<file path="src/rtl/als_sample_ctrl.sv">
// -----------------------------------------------------------------------------
// als_sample_ctrl
//
// Paces reads from an ambient-light-sensor SPI reader. A free-running period
// counter offers a read opportunity once every PERIOD_CYCLES clocks. Each
// opportunity issues a single-cycle read strobe and then waits a bounded time
// for the reader's answer. Answered samples are averaged over windows of
// 2^AVG_LOG2 samples. Unanswered requests raise a sticky timeout flag.
//
// Optional feature macro: ALS_MINMAX_EN
//   defined   : per-window minimum/maximum tracking drives min_o/max_o
//   undefined : no tracker logic; min_o and max_o are constant 0
//
// Parameters
//   PERIOD_CYCLES  clk_i cycles between read-request opportunities (>= 4)
//   TIMEOUT_CYCLES maximum clk_i cycles from rd_req_o to valid_i
//   AVG_LOG2       log2 of samples per averaging window (1..6)
//
// Ports
//   clk_i        in   system clock, rising edge
//   rst_i        in   asynchronous active-high reset
//   rd_req_o     out  single-cycle read strobe to the ALS SPI reader
//   valid_i      in   single-cycle strobe qualifying value_i
//   value_i      in   [7:0] unsigned ALS sample
//   clear_i      in   synchronous clear of window state and timeout flag
//   avg_o        out  [7:0] average of last completed window
//   avg_valid_o  out  one-cycle pulse when avg_o/min_o/max_o update
//   min_o        out  [7:0] minimum sample of last completed window
//   max_o        out  [7:0] maximum sample of last completed window
//   timeout_o    out  sticky: a request got no valid_i in time
// -----------------------------------------------------------------------------
module als_sample_ctrl #(
    parameter int PERIOD_CYCLES  = 100000,
    parameter int TIMEOUT_CYCLES = 64,
    parameter int AVG_LOG2       = 3
) (
    input  logic       clk_i,
    input  logic       rst_i,
    output logic       rd_req_o,
    input  logic       valid_i,
    input  logic [7:0] value_i,
    input  logic       clear_i,
    output logic [7:0] avg_o,
    output logic       avg_valid_o,
    output logic [7:0] min_o,
    output logic [7:0] max_o,
    output logic       timeout_o
);

    localparam int DATA_W = 8;
    localparam int ACC_W  = DATA_W + AVG_LOG2;
    localparam int PCNT_W = $clog2(PERIOD_CYCLES);
    localparam int TCNT_W = $clog2(TIMEOUT_CYCLES + 1);

    localparam logic [1:0] ST_IDLE = 2'd0;
    localparam logic [1:0] ST_REQ  = 2'd1;
    localparam logic [1:0] ST_WAIT = 2'd2;

    localparam logic [PCNT_W-1:0]   PCNT_LAST  = PCNT_W'(PERIOD_CYCLES - 1);
    localparam logic [TCNT_W-1:0]   TCNT_LIMIT = TCNT_W'(TIMEOUT_CYCLES);
    localparam logic [AVG_LOG2-1:0] CNT_FULL   = '1;

    // Window average: plain truncation of the full-window sum. The sum is
    // DATA_W + AVG_LOG2 bits wide, so the shifted result always fits DATA_W.
    function automatic logic [DATA_W-1:0] window_avg(input logic [ACC_W-1:0] sum);
        return DATA_W'(sum >> AVG_LOG2);
    endfunction

    logic [PCNT_W-1:0]   pcnt;
    logic [TCNT_W-1:0]   tcnt;
    logic [1:0]          state;
    logic [ACC_W-1:0]    acc;
    logic [AVG_LOG2-1:0] cnt;

    logic             period_exp;
    logic             sample_take;
    logic             window_done;
    logic [ACC_W-1:0] sum_next;

    assign period_exp  = (pcnt == PCNT_LAST);
    // clear_i has priority over a coincident sample
    assign sample_take = (state == ST_WAIT) && valid_i && !clear_i;
    assign window_done = sample_take && (cnt == CNT_FULL);
    assign sum_next    = acc + ACC_W'(value_i);

    // Period counter: free-running, independent of clear_i
    always_ff @(posedge clk_i or posedge rst_i) begin
        if (rst_i) begin
            pcnt <= '0;
        end else if (period_exp) begin
            pcnt <= '0;
        end else begin
            pcnt <= pcnt + PCNT_W'(1);
        end
    end

    // Request FSM. rd_req_o is registered out of the REQ state, so the strobe
    // is seen during the first WAIT cycle, with the timeout counter at 0.
    // An expiry seen outside IDLE is simply dropped.
    always_ff @(posedge clk_i or posedge rst_i) begin
        if (rst_i) begin
            state     <= ST_IDLE;
            rd_req_o  <= 1'b0;
            tcnt      <= '0;
            timeout_o <= 1'b0;
        end else begin
            rd_req_o <= 1'b0;
            if (clear_i) begin
                state     <= ST_IDLE;
                tcnt      <= '0;
                timeout_o <= 1'b0;
            end else begin
                case (state)
                    ST_IDLE: begin
                        if (period_exp) begin
                            state <= ST_REQ;
                        end
                    end
                    ST_REQ: begin
                        rd_req_o <= 1'b1;
                        tcnt     <= '0;
                        state    <= ST_WAIT;
                    end
                    ST_WAIT: begin
                        if (valid_i) begin
                            state <= ST_IDLE;
                        end else if (tcnt == TCNT_LIMIT) begin
                            state     <= ST_IDLE;
                            timeout_o <= 1'b1;
                        end else begin
                            tcnt <= tcnt + TCNT_W'(1);
                        end
                    end
                    default: begin
                        state <= ST_IDLE;
                    end
                endcase
            end
        end
    end

    // Window accumulator and average output
    always_ff @(posedge clk_i or posedge rst_i) begin
        if (rst_i) begin
            acc         <= '0;
            cnt         <= '0;
            avg_o       <= '0;
            avg_valid_o <= 1'b0;
        end else begin
            avg_valid_o <= 1'b0;
            if (clear_i) begin
                acc <= '0;
                cnt <= '0;
            end else if (window_done) begin
                avg_o       <= window_avg(sum_next);
                avg_valid_o <= 1'b1;
                acc         <= '0;
                cnt         <= '0;
            end else if (sample_take) begin
                acc <= sum_next;
                cnt <= cnt + AVG_LOG2'(1);
            end
        end
    end

`ifdef ALS_MINMAX_EN
    logic [DATA_W-1:0] min_trk;
    logic [DATA_W-1:0] max_trk;
    logic [DATA_W-1:0] min_q;
    logic [DATA_W-1:0] max_q;
    logic [DATA_W-1:0] min_next;
    logic [DATA_W-1:0] max_next;

    assign min_next = (value_i < min_trk) ? value_i : min_trk;
    assign max_next = (value_i > max_trk) ? value_i : max_trk;

    // Trackers restart empty (min at full scale, max at zero) every window
    always_ff @(posedge clk_i or posedge rst_i) begin
        if (rst_i) begin
            min_trk <= '1;
            max_trk <= '0;
            min_q   <= '0;
            max_q   <= '0;
        end else if (clear_i) begin
            min_trk <= '1;
            max_trk <= '0;
        end else if (window_done) begin
            min_q   <= min_next;
            max_q   <= max_next;
            min_trk <= '1;
            max_trk <= '0;
        end else if (sample_take) begin
            min_trk <= min_next;
            max_trk <= max_next;
        end
    end

    assign min_o = min_q;
    assign max_o = max_q;
`else
    assign min_o = '0;
    assign max_o = '0;
`endif

endmodule

</file>
<file path="config.mk">
export PLATFORM = ihp-sg13g2
export DESIGN_NAME = als_sample_ctrl
export DESIGN_NICKNAME = d
export VERILOG_FILES = /design/src/rtl/als_sample_ctrl.sv
export SDC_FILE = /design/constraint.sdc
export NUM_CORES = 1
export LEC_CHECK = 0
export BUFFER_PORTS_ARGS = -buffer_cell sg13g2_buf_4
export CAP_MARGIN = 20
export CORE_UTILIZATION = 62
export DETAILED_ROUTE_END_ITERATION = 8
export GPL_TIMING_DRIVEN = 0
export MAX_ROUTING_LAYER = Metal4
export PLACE_DENSITY = 0.87
export SLEW_MARGIN = 25
export SYNTH_ARGS = -nofsm -noshare
export SYNTH_HDL_FRONTEND = slang
export SYNTH_SLANG_ARGS = --single-unit
</file>
<file path="constraint.sdc">
create_clock -name clk_i -period 2.4 [get_ports clk_i]
set_input_delay 0.36 -clock clk_i [delete_from_list [all_inputs] [get_ports clk_i]]
set_output_delay 0.36 -clock clk_i [all_outputs]
set_load 0.05 [all_outputs]
</file>
==> results.yml, run 1 <==
sta:
  fin_crit_sh: 0.742
  setup_viol: 0
  whs_ns: 0.285
  hold_violations: 0
  drv_fanout: 0
  fin_crit_ns: 1.78
  tns_ns: 0
  worst_slew_pin_slew_ns: 0.420
  worst_slack_ns: 0.619
  rsz0062_at_grt: "false"
  slew_violations: 0
  maxSlewHeadroom: 0.832
  fmax_mhz: 562
  finClkSkew_ns: 0.00778
place:
  place_area_mm2: 0.00570
  gp_congestion: 0.610
  dp_slack_ns: 0.461
  dpl.hpwl_um: 6480
  port_buffers: 21
  place_inst: 367
setup_path:
  worst_ep_arrival_time_ns: 1.89
  required_ns: 2.51
  cp_slowest_stage_delay_ns: 0.37
  startpoint: "acc[2]"
  reg2reg_to: "acc[10]"
  worst-path-buf-inv: 2
  crit_path_end: "acc[10]"
  cp_cell_sequence: "buf_16 -> buf_1 -> a21o_1 -> a221oi_1 -> nor4_1 -> nor4_2 -> or4_1 -> nand3_1"
  cp_top_family: "simple AND/OR/NAND/NOR gates"
  crit_fanout: 8
  crit_slowest_cell: "a221oi_1"
  r2r_cells: 8
  crit_path_end_kind: "register"
  reg2reg_from: "acc[2]"
  crit_type: "reg -> reg"
  path_depth: 8
  startpoint_type: "register"
  r2r_slack_ns: 0.62
synthesis:
  syn_inst: 318
  ys_seq_area_frac: 0.481
  synth_cell_type_count: 31
  synth-seq-cells: 51
  synth_area_per_cell_um2: 16.3
  netlist_top_cells_area: "dfrbpq_1 (48%), xor2_1 (5.6%), nor2_1 (4.2%), xnor2_1 (4.2%), nand2_1 (3.9%)"
  yosys.area.top_type_share: 0.481
  synth_area_mm2: 0.00519
  synth_top_area_cell: "dfrbpq_1"
  yosys_warnings: 1
cells_and_area:
  finalCoreUtilization: 0.739
  nFillCells: 344
  stdcell_area_mm2: 0.00586
  final_cells: 381
  drive_gt1_frac: 0.0892
  multi_input_area_mm2: 0.00240
  final-seq-area_mm2: 0.00250
  diodes: 0
  fin_nets: 390
  syn2layout_area_growth_pct: 12.8
route:
  route.top_layer_used: "Metal4"
  viasPerCell: 6.09
  metal2_length_um: 4540
  wirelength_um: 8410
  drt_pre_antenna_iters: 4
  wire_per_inst_um: 22.1
  drt-initial-drc-count: 98
  ant_nets: 0
  metal4WireLength_um: 267
  remaining_drc_errors: 0
  via_count: 2320
  wl_metal3_um: 3600
run_status:
  outcome: "finished clean"
cts:
  ctsHoldBuffers: 0
  clock_sinks: 51
  htree_levels: 3
  clk_path_buf_depth: 2
  numCtsBuffers: 9
  cts_tree: "done"
  postCtsSetupRepairBufs: 0
  root_buffer: "buf_4"
  clock_latency_ns: 0.24
  cts-resized-gates: 0
  clkTransAtPathRegs_ns: 0.05
power_and_ir_drop:
  total_power_mw: 1.57
  p_leak_nw: 163
  powerDensity_mw_per_mm2: 268
  vdd_drop_max_v: 0.00212
global_route:
  grt_pass1_vias: 2322
  grt_usage: 0.104
  grt_start_max_net_pins: 9
  grt-ovfl-total: 0
  grt_pass1_wl_um: 13500
  antenna_found_initial: 0
floorplan:
  dieArea_mm2: 0.0160
  core_area_mm2: 0.00793
  taps: 0
  rows: 23
  ios: 39
  start_util: 0.655
  die_width_um: 127
  die_h_um: 127
worst_hold_path:
  hold_path.class: "reg -> reg"
flow_run:
  max_cap_viol_count: 0
[sequential cells by signal, summed over array words and instances (netlist names)]
| signal | flops |
|---|---|
| timeout_o | 1 |
| state | 2 |
| acc | 11 |
| avg_valid_o | 1 |
| pcnt | 17 |
| cnt | 3 |
| tcnt | 7 |
| rd_req_o | 1 |
| avg_o | 8 |
[cells in the final DEF (no fill, tap or decap), types with 4 or more instances in the layout]
cell type,instances
and3_1,5
and2_1,9
nand2_1,28
xor2_1,20
nand4_1,7
o21ai_1,21
nand2b_1,6
nor2_1,30
a22oi_1,7
tielo,16
nor3_1,15
or2_1,4
a21oi_1,10
a21o_1,10
inv_1,17
buf_1,34
or4_1,5
xnor2_1,15
nand3b_1,5
dfrbpq_1,51
nor4_1,7
nand3_1,11
buf_4,30
[metal layers]
layer,vias to the layer above,GRT usage
Metal3,49,0.117
Metal1,1233,-
Metal4,0,0.000890
Metal2,1038,0.190
Metal5,-,-
[how the worst min path moves through the flow]
stage,from,to,slack [ns],depth (start not counted)
after floorplan,pcnt[3],pcnt[3],0.26,1
final,avg_o[2],avg_o[2],0.29,2
after detailed placement,avg_o[2],avg_o[2],0.28,2
after CTS,avg_o[2],avg_o[2],0.29,2
after global placement,pcnt[3],pcnt[3],0.27,1
after global routing,timeout_o,timeout_o,0.31,2
[worst reg2reg max path, stage by stage, from the launching register on]
cell and delay [ns]:
dfrbpq_1 0.21, buf_16 0.09, buf_1 0.13, a21o_1 0.14, a221oi_1 0.37, nor4_1 0.16, nor4_2 0.32, or4_1 0.16
nand3_1 0.09
[cell usage after synthesis, drive strengths merged]
cell    count
dfrbpq     51
nor2       30
nand2      28
buf        23
o21ai      21
xor2       20
nor3       15
xnor2      15
inv        12
nand3      11
a21o       10
a21oi      10
and2        9
nor4        8
a22oi       7
nand4       7
nand2b      6
and3        5
nand3b      5
or4         5
or2         4
or3         4
and4        3
mux2        3
nor2b       3
a221oi      2
tielo       1
[power by group]
group	switching [mW]	internal, mW
Sequential	0.00209	1.14
Combinational	0.0667	0.0307
Clock	0.181	0.144
[cell type report]
class | count | share of cell area
multi-input cells | 231 | 0.410
clock buffers | 9 | 0.0223
flip-flops and latches | 51 | 0.426
repair buffers | 34 | 0.0681
plain buffers | 23 | 0.0378
tie cells | 16 | 0.0198
clock inverters | 5 | 0.00464
inverters | 12 | 0.0111
[kinds of logic after synthesis]
| group | count (synthesis) | synth area share |
|---|---|---|
| AO/OA/AOI/OAI | 50 | 0.0988 |
| XOR/XNOR | 35 | 0.0978 |
| buffers and inverters | 35 | 0.0552 |
| flip-flops | 51 | 0.481 |
| multiplexers | 3 | 0.0105 |
| other | 1 | 0.00140 |
| AND/OR/NAND/NOR | 143 | 0.255 |
(Power assumes the default switching activity.)
==> run 2: changes to the inputs <==
CORE_UTILIZATION = 52   (was 62)
PLACE_DENSITY = 0.77   (was 0.87)
clock period = 1.5 ns   (was 2.4 ns; I/O delays follow)
==> results.yml, run 2 (synthesized netlist as in run 1, its figures left out) <==
worst_hold_path:
  hp-start: "clear_i"
  hold_path.class: "in -> reg"
global_route:
  antenna_found_initial: 0
  grt-ovfl-total: 0
  grt_usage: 0.0923
  grt_pass1_vias: 2399
  grt_start_max_net_pins: 9
  grt_pass1_wl_um: 13900
sta:
  setup_viol: 0
  fin_crit_ns: 1.38
  worst_slack_ns: 0.124
  finClkSkew_ns: 0.00493
  worst_slew_pin_slew_ns: 0.320
  slew_violations: 0
  rsz0062_at_grt: "false"
  maxSlewHeadroom: 0.872
  fin_crit_sh: 0.917
  fmax_mhz: 727
  drv_fanout: 0
  hold_violations: 0
cells_and_area:
  regMostFlops: "pcnt"
  drive_gt1_frac: 0.130
  final_cell_mix: "dfrbpq_1 (49), buf_1 (33), buf_4 (30)"
  syn2layout_area_growth_pct: 14.8
  fin_nets: 395
  diodes: 0
  largestRegisters: "pcnt x17, acc x11, avg_o x8"
  final_cells: 386
  final_common_cell: "dfrbpq_1"
  largest_reg_flops: 17
setup_path:
  cp_top_family: "buffers and inverters"
  startpoint: "acc[2]"
  crit_fanout: 8
  cp_slowest_stage_delay_ns: 0.21
  required_ns: 1.61
  crit_slowest_cell: "dfrbpq_2"
  cp_cell_sequence: "buf_8 -> a21o_1 -> a221oi_1 -> buf_2 -> buf_8 -> nor4_2 -> nor4_2 -> buf_2 -> a21oi_1 -> o21ai_1"
  reg2reg_from: "acc[2]"
  startpoint_type: "register"
  worst_ep_arrival_time_ns: 1.49
  worst-path-buf-inv: 4
  crit_type: "reg -> reg"
  crit_path_end_kind: "register"
route:
  drt-initial-drc-count: 198
  viasPerCell: 5.98
  wire_per_inst_um: 21.5
  ant_nets: 0
  remaining_drc_errors: 0
  wirelength_um: 8300
  drt_pre_antenna_iters: 4
  via_count: 2308
place:
  gp_congestion: 0.612
  place_inst: 367
  dpl.hpwl_um: 6220
  dp_slack_ns: -0.257
  port_buffers: 21
flow_run:
  max_cap_viol_count: 0
run_status:
  outcome: "finished clean"
cts:
  numCtsBuffers: 9
  clock_latency_ns: 0.24
  root_buffer: "buf_4"
  clk_path_buf_depth: 2
  htree_levels: 3
  ctsHoldBuffers: 0
  clock_sinks: 51
  cts_tree: "done"
  clkTransAtPathRegs_ns: 0.05
floorplan:
  die_h_um: 135
  dieArea_mm2: 0.0182
  die_width_um: 135
  taps: 0
  core_area_mm2: 0.00977
  rows: 26
  start_util: 0.532
  ios: 39
power_and_ir_drop:
  p_leak_nw: 264
  vdd_drop_max_v: 0.00328
  powerDensity_mw_per_mm2: 422
==> run 2: stage by stage <==
stage	cell area (µm²)	setup TNS [ns]	total power [mW]	hold slack, ns	utilization
floorplan	5300	0	1.97	0.259	-
global placement	5610	-9.84	2.00	0.269	0.574
detailed placement	5700	-2.21	2.01	0.271	0.584
CTS	5900	0	2.53	0.214	0.605
global route	5960	0	2.60	0.212	0.611
finish	5960	0	2.51	0.222	0.611
==> run 2: where the power goes <==
part,switching (mW),total (mW),internal [mW]
Sequential,0.00369,1.83,1.83
Clock,0.293,0.525,0.231
Combinational,0.108,0.158,0.0505
==> run 2: final timing paths <==
path | endpoint | slack (ns) | depth (start not counted)
worst max-delay path | acc[9] | 0.12 | 10
worst min-delay path | acc[1] | 0.22 | 3
worst max register to register | acc[9] | 0.12 | 10
worst min register to register | pcnt[3] | 0.28 | 1
max in group asynchronous | pcnt[10] | 0.62 | 5
min in group asynchronous | pcnt[8] | 0.33 | 3
==> run 2: layer usage <==
layer	part of all wire	GRT usage	vias up	wire (µm)
Metal4	0.027	0	0	225
Metal2	0.53	0.167	1015	4370
Metal3	0.45	0.106	50	3700
Metal5	0	-	-	0
Metal1	-	-	1243	-
==> run 2: layout make-up <==
| class | instances | area (µm²) |
|---|---|---|
| inverter | 12 | 65.3 |
| fill | 526 | 3800 |
| clock buffer | 9 | 131 |
| multi-input combinational | 231 | 2460 |
| timing repair buffer | 41 | 492 |
| tie | 16 | 116 |
| buffer | 21 | 169 |
| clock inverter | 5 | 27.2 |
| sequential | 51 | 2500 |
==> run 2: what timing repair did <==
item | in CTS | in global routing
resized for setup | 3 | 12
endpoints found under the hold margin | 0 | 0
setup buffers | 3 | 4
pin swaps | 3 | 10
setup endpoints to repair | 14 | 20
==> run 2: worst register-to-register path, delay by kind of cell (launching register included) <==
| kind | cells | stage delay [ns] |
|---|---|---|
| AND/OR/NAND/NOR | 2 | 0.17 |
| AO/OA/AOI/OAI | 4 | 0.41 |
| buffers and inverters | 4 | 0.47 |
| flip-flops | 1 | 0.21 |
==> run 3: changes to the inputs <==
PLACE_DENSITY = 0.73   (was 0.77)
clock period = 1.25 ns   (was 1.5 ns; I/O delays follow)
==> results.yml, run 3 (synthesized netlist as in run 1, its figures left out) <==
cells_and_area:
  regMostFlops: "pcnt"
  largestRegisters: "pcnt x17, acc x11, avg_o x8"
  multi_input_area_mm2: 0.00251
  final_cell_mix: "buf_1 (57), dfrbpq_1 (39), buf_4 (33)"
  syn2layout_area_growth_pct: 21.3
  drive_gt1_frac: 0.185
  final-seq-area_mm2: 0.00252
  largest_reg_flops: 17
  diodes: 0
  nFillCells: 499
  stdcell_area_mm2: 0.00630
  fin_nets: 425
  final_common_cell: "buf_1"
setup_path:
  cp_slowest_stage_delay_ns: 0.24
  required_ns: 1.36
  worst_ep_arrival_time_ns: 1.46
  crit_type: "reg -> reg"
  startpoint_type: "register"
  r2r_slack_ns: -0.11
  reg2reg_from: "acc[2]"
  r2r_cells: 9
  reg2reg_to: "avg_o[5]"
  crit_top_cell: "buf_2"
  crit_path_end_kind: "register"
  crit_slowest_cell: "or4_1"
  crit_fanout: 5
  cp_cell_sequence: "buf_8 -> a21o_1 -> a221oi_1 -> buf_2 -> buf_2 -> nor4_2 -> or4_1 -> xnor2_1 -> o21ai_1"
place:
  dpl.hpwl_um: 6110
  gp_congestion: 0.607
  place_area_mm2: 0.00573
  port_buffers: 21
  dp_slack_ns: -0.483
route:
  wl_metal3_um: 3780
  drt_pre_antenna_iters: 4
  remaining_drc_errors: 0
  wire_per_inst_um: 20.6
  drt-initial-drc-count: 111
  metal2_length_um: 4710
  wirelength_um: 8560
  metal4WireLength_um: 69
  via_count: 2387
  ant_nets: 0
  viasPerCell: 5.74
run_status:
  outcome: "finished, violations left"
  violations: "setup timing"
global_route:
  grt-ovfl-total: 0
  grt_start_max_net_pins: 9
  antenna_found_initial: 0
  grt_usage: 0.0938
  grt_pass1_wl_um: 14100
  grt_pass1_vias: 2397
power_and_ir_drop:
  p_leak_nw: 251
  vdd_drop_max_v: 0.00458
  powerDensity_mw_per_mm2: 483
cts:
  numCtsBuffers: 9
  clock_latency_ns: 0.24
  clk_path_buf_depth: 2
  root_buffer: "buf_4"
  ctsHoldBuffers: 0
  clock_sinks: 51
  clkTransAtPathRegs_ns: 0.05
  htree_levels: 3
  cts_tree: "done"
worst_hold_path:
  min_path_cells: 3
  hold_path.class: "in -> reg"
  hp-start: "clear_i"
  hold-path-endpoint: "acc[1]"
sta:
  fin_crit_sh: 1.08
  rsz0062_at_grt: "true"
  fmax_mhz: 738
  worst_slack_ns: -0.105
  hold_violations: 0
  setup_viol: 14
  fin_crit_ns: 1.36
  drv_fanout: 0
  worst_slew_pin_slew_ns: 0.262
  finClkSkew_ns: 0.00617
  tns_ns: -0.844
  slew_violations: 0
  maxSlewHeadroom: 0.895
floorplan:
  dieArea_mm2: 0.0182
  start_util: 0.532
  taps: 0
  die_h_um: 135
  die_width_um: 135
  ios: 39
  core_area_mm2: 0.00977
  rows: 26
flow_run:
  max_cap_viol_count: 0
## run 3: changes by cell type in the layout (fill, tap and decap cells not counted), sizes merged
cell  delta
buf     +30
## run 3: layout make-up
| class | instances | area share |
|---|---|---|
| plain buffers | 22 | 0.0325 |
| clock buffers | 9 | 0.0207 |
| clock inverters | 5 | 0.00432 |
| inverters | 12 | 0.0109 |
| multi-input cells | 231 | 0.398 |
| flip-flops and latches | 51 | 0.400 |
| tie cells | 16 | 0.0184 |
| repair buffers | 70 | 0.115 |
## run 3: routing by layer
metal,up-vias,share of wire,track usage
Metal5,-,0,-
Metal2,1070,0.55,0.176
Metal1,1300,-,-
Metal4,0,0.0081,0
Metal3,17,0.44,0.103
## run 3: worst max-delay path by stage
stage | startpoint | end | slack (ns) | cells past startpoint
after floorplan | acc[4] | acc[7] | -0.04 | 6
after global placement | value_i[0] | avg_o[7] | -0.32 | 7
after detailed placement | value_i[2] | avg_o[7] | -0.48 | 8
after CTS | acc[2] | avg_o[5] | -0.11 | 9
after global routing | acc[2] | avg_o[5] | -0.18 | 9
final | acc[2] | avg_o[5] | -0.11 | 9
## run 3: worst max-delay path, delay by kind of cell (launching register included)
kind	cells	cell delay (ns)
flip-flops	1	0.20
buffers and inverters	3	0.31
AND/OR/NAND/NOR	2	0.27
AO/OA/AOI/OAI	3	0.32
XOR/XNOR	1	0.12
## run 3: per-stage QoR
stage	power [mW]	util	hold slack (ns)	std cells
after floorplan	2.36	-	0.259	333
after global placement	2.41	0.577	0.272	354
after detailed placement	2.41	0.587	0.278	367
after CTS	3.05	0.620	0.183	396
after global routing	3.14	0.645	0.178	416
final	3.04	0.645	0.191	416
## run 3: timing repair
| item | CTS | global route |
|---|---|---|
| setup endpoints to repair | 23 | 24 |
| hold endpoints to repair | 0 | 0 |
| gates cloned | 0 | 0 |
| setup buffers | 16 | 20 |
| pin swaps | 7 | 27 |
| resized for setup | 13 | 26 |
## run 3: report_power, final
part | internal, mW | switching [mW]
combinational | 0.0689 | 0.133
sequential | 2.20 | 0.00260
clock | 0.278 | 0.362
total | 2.54 | 0.498
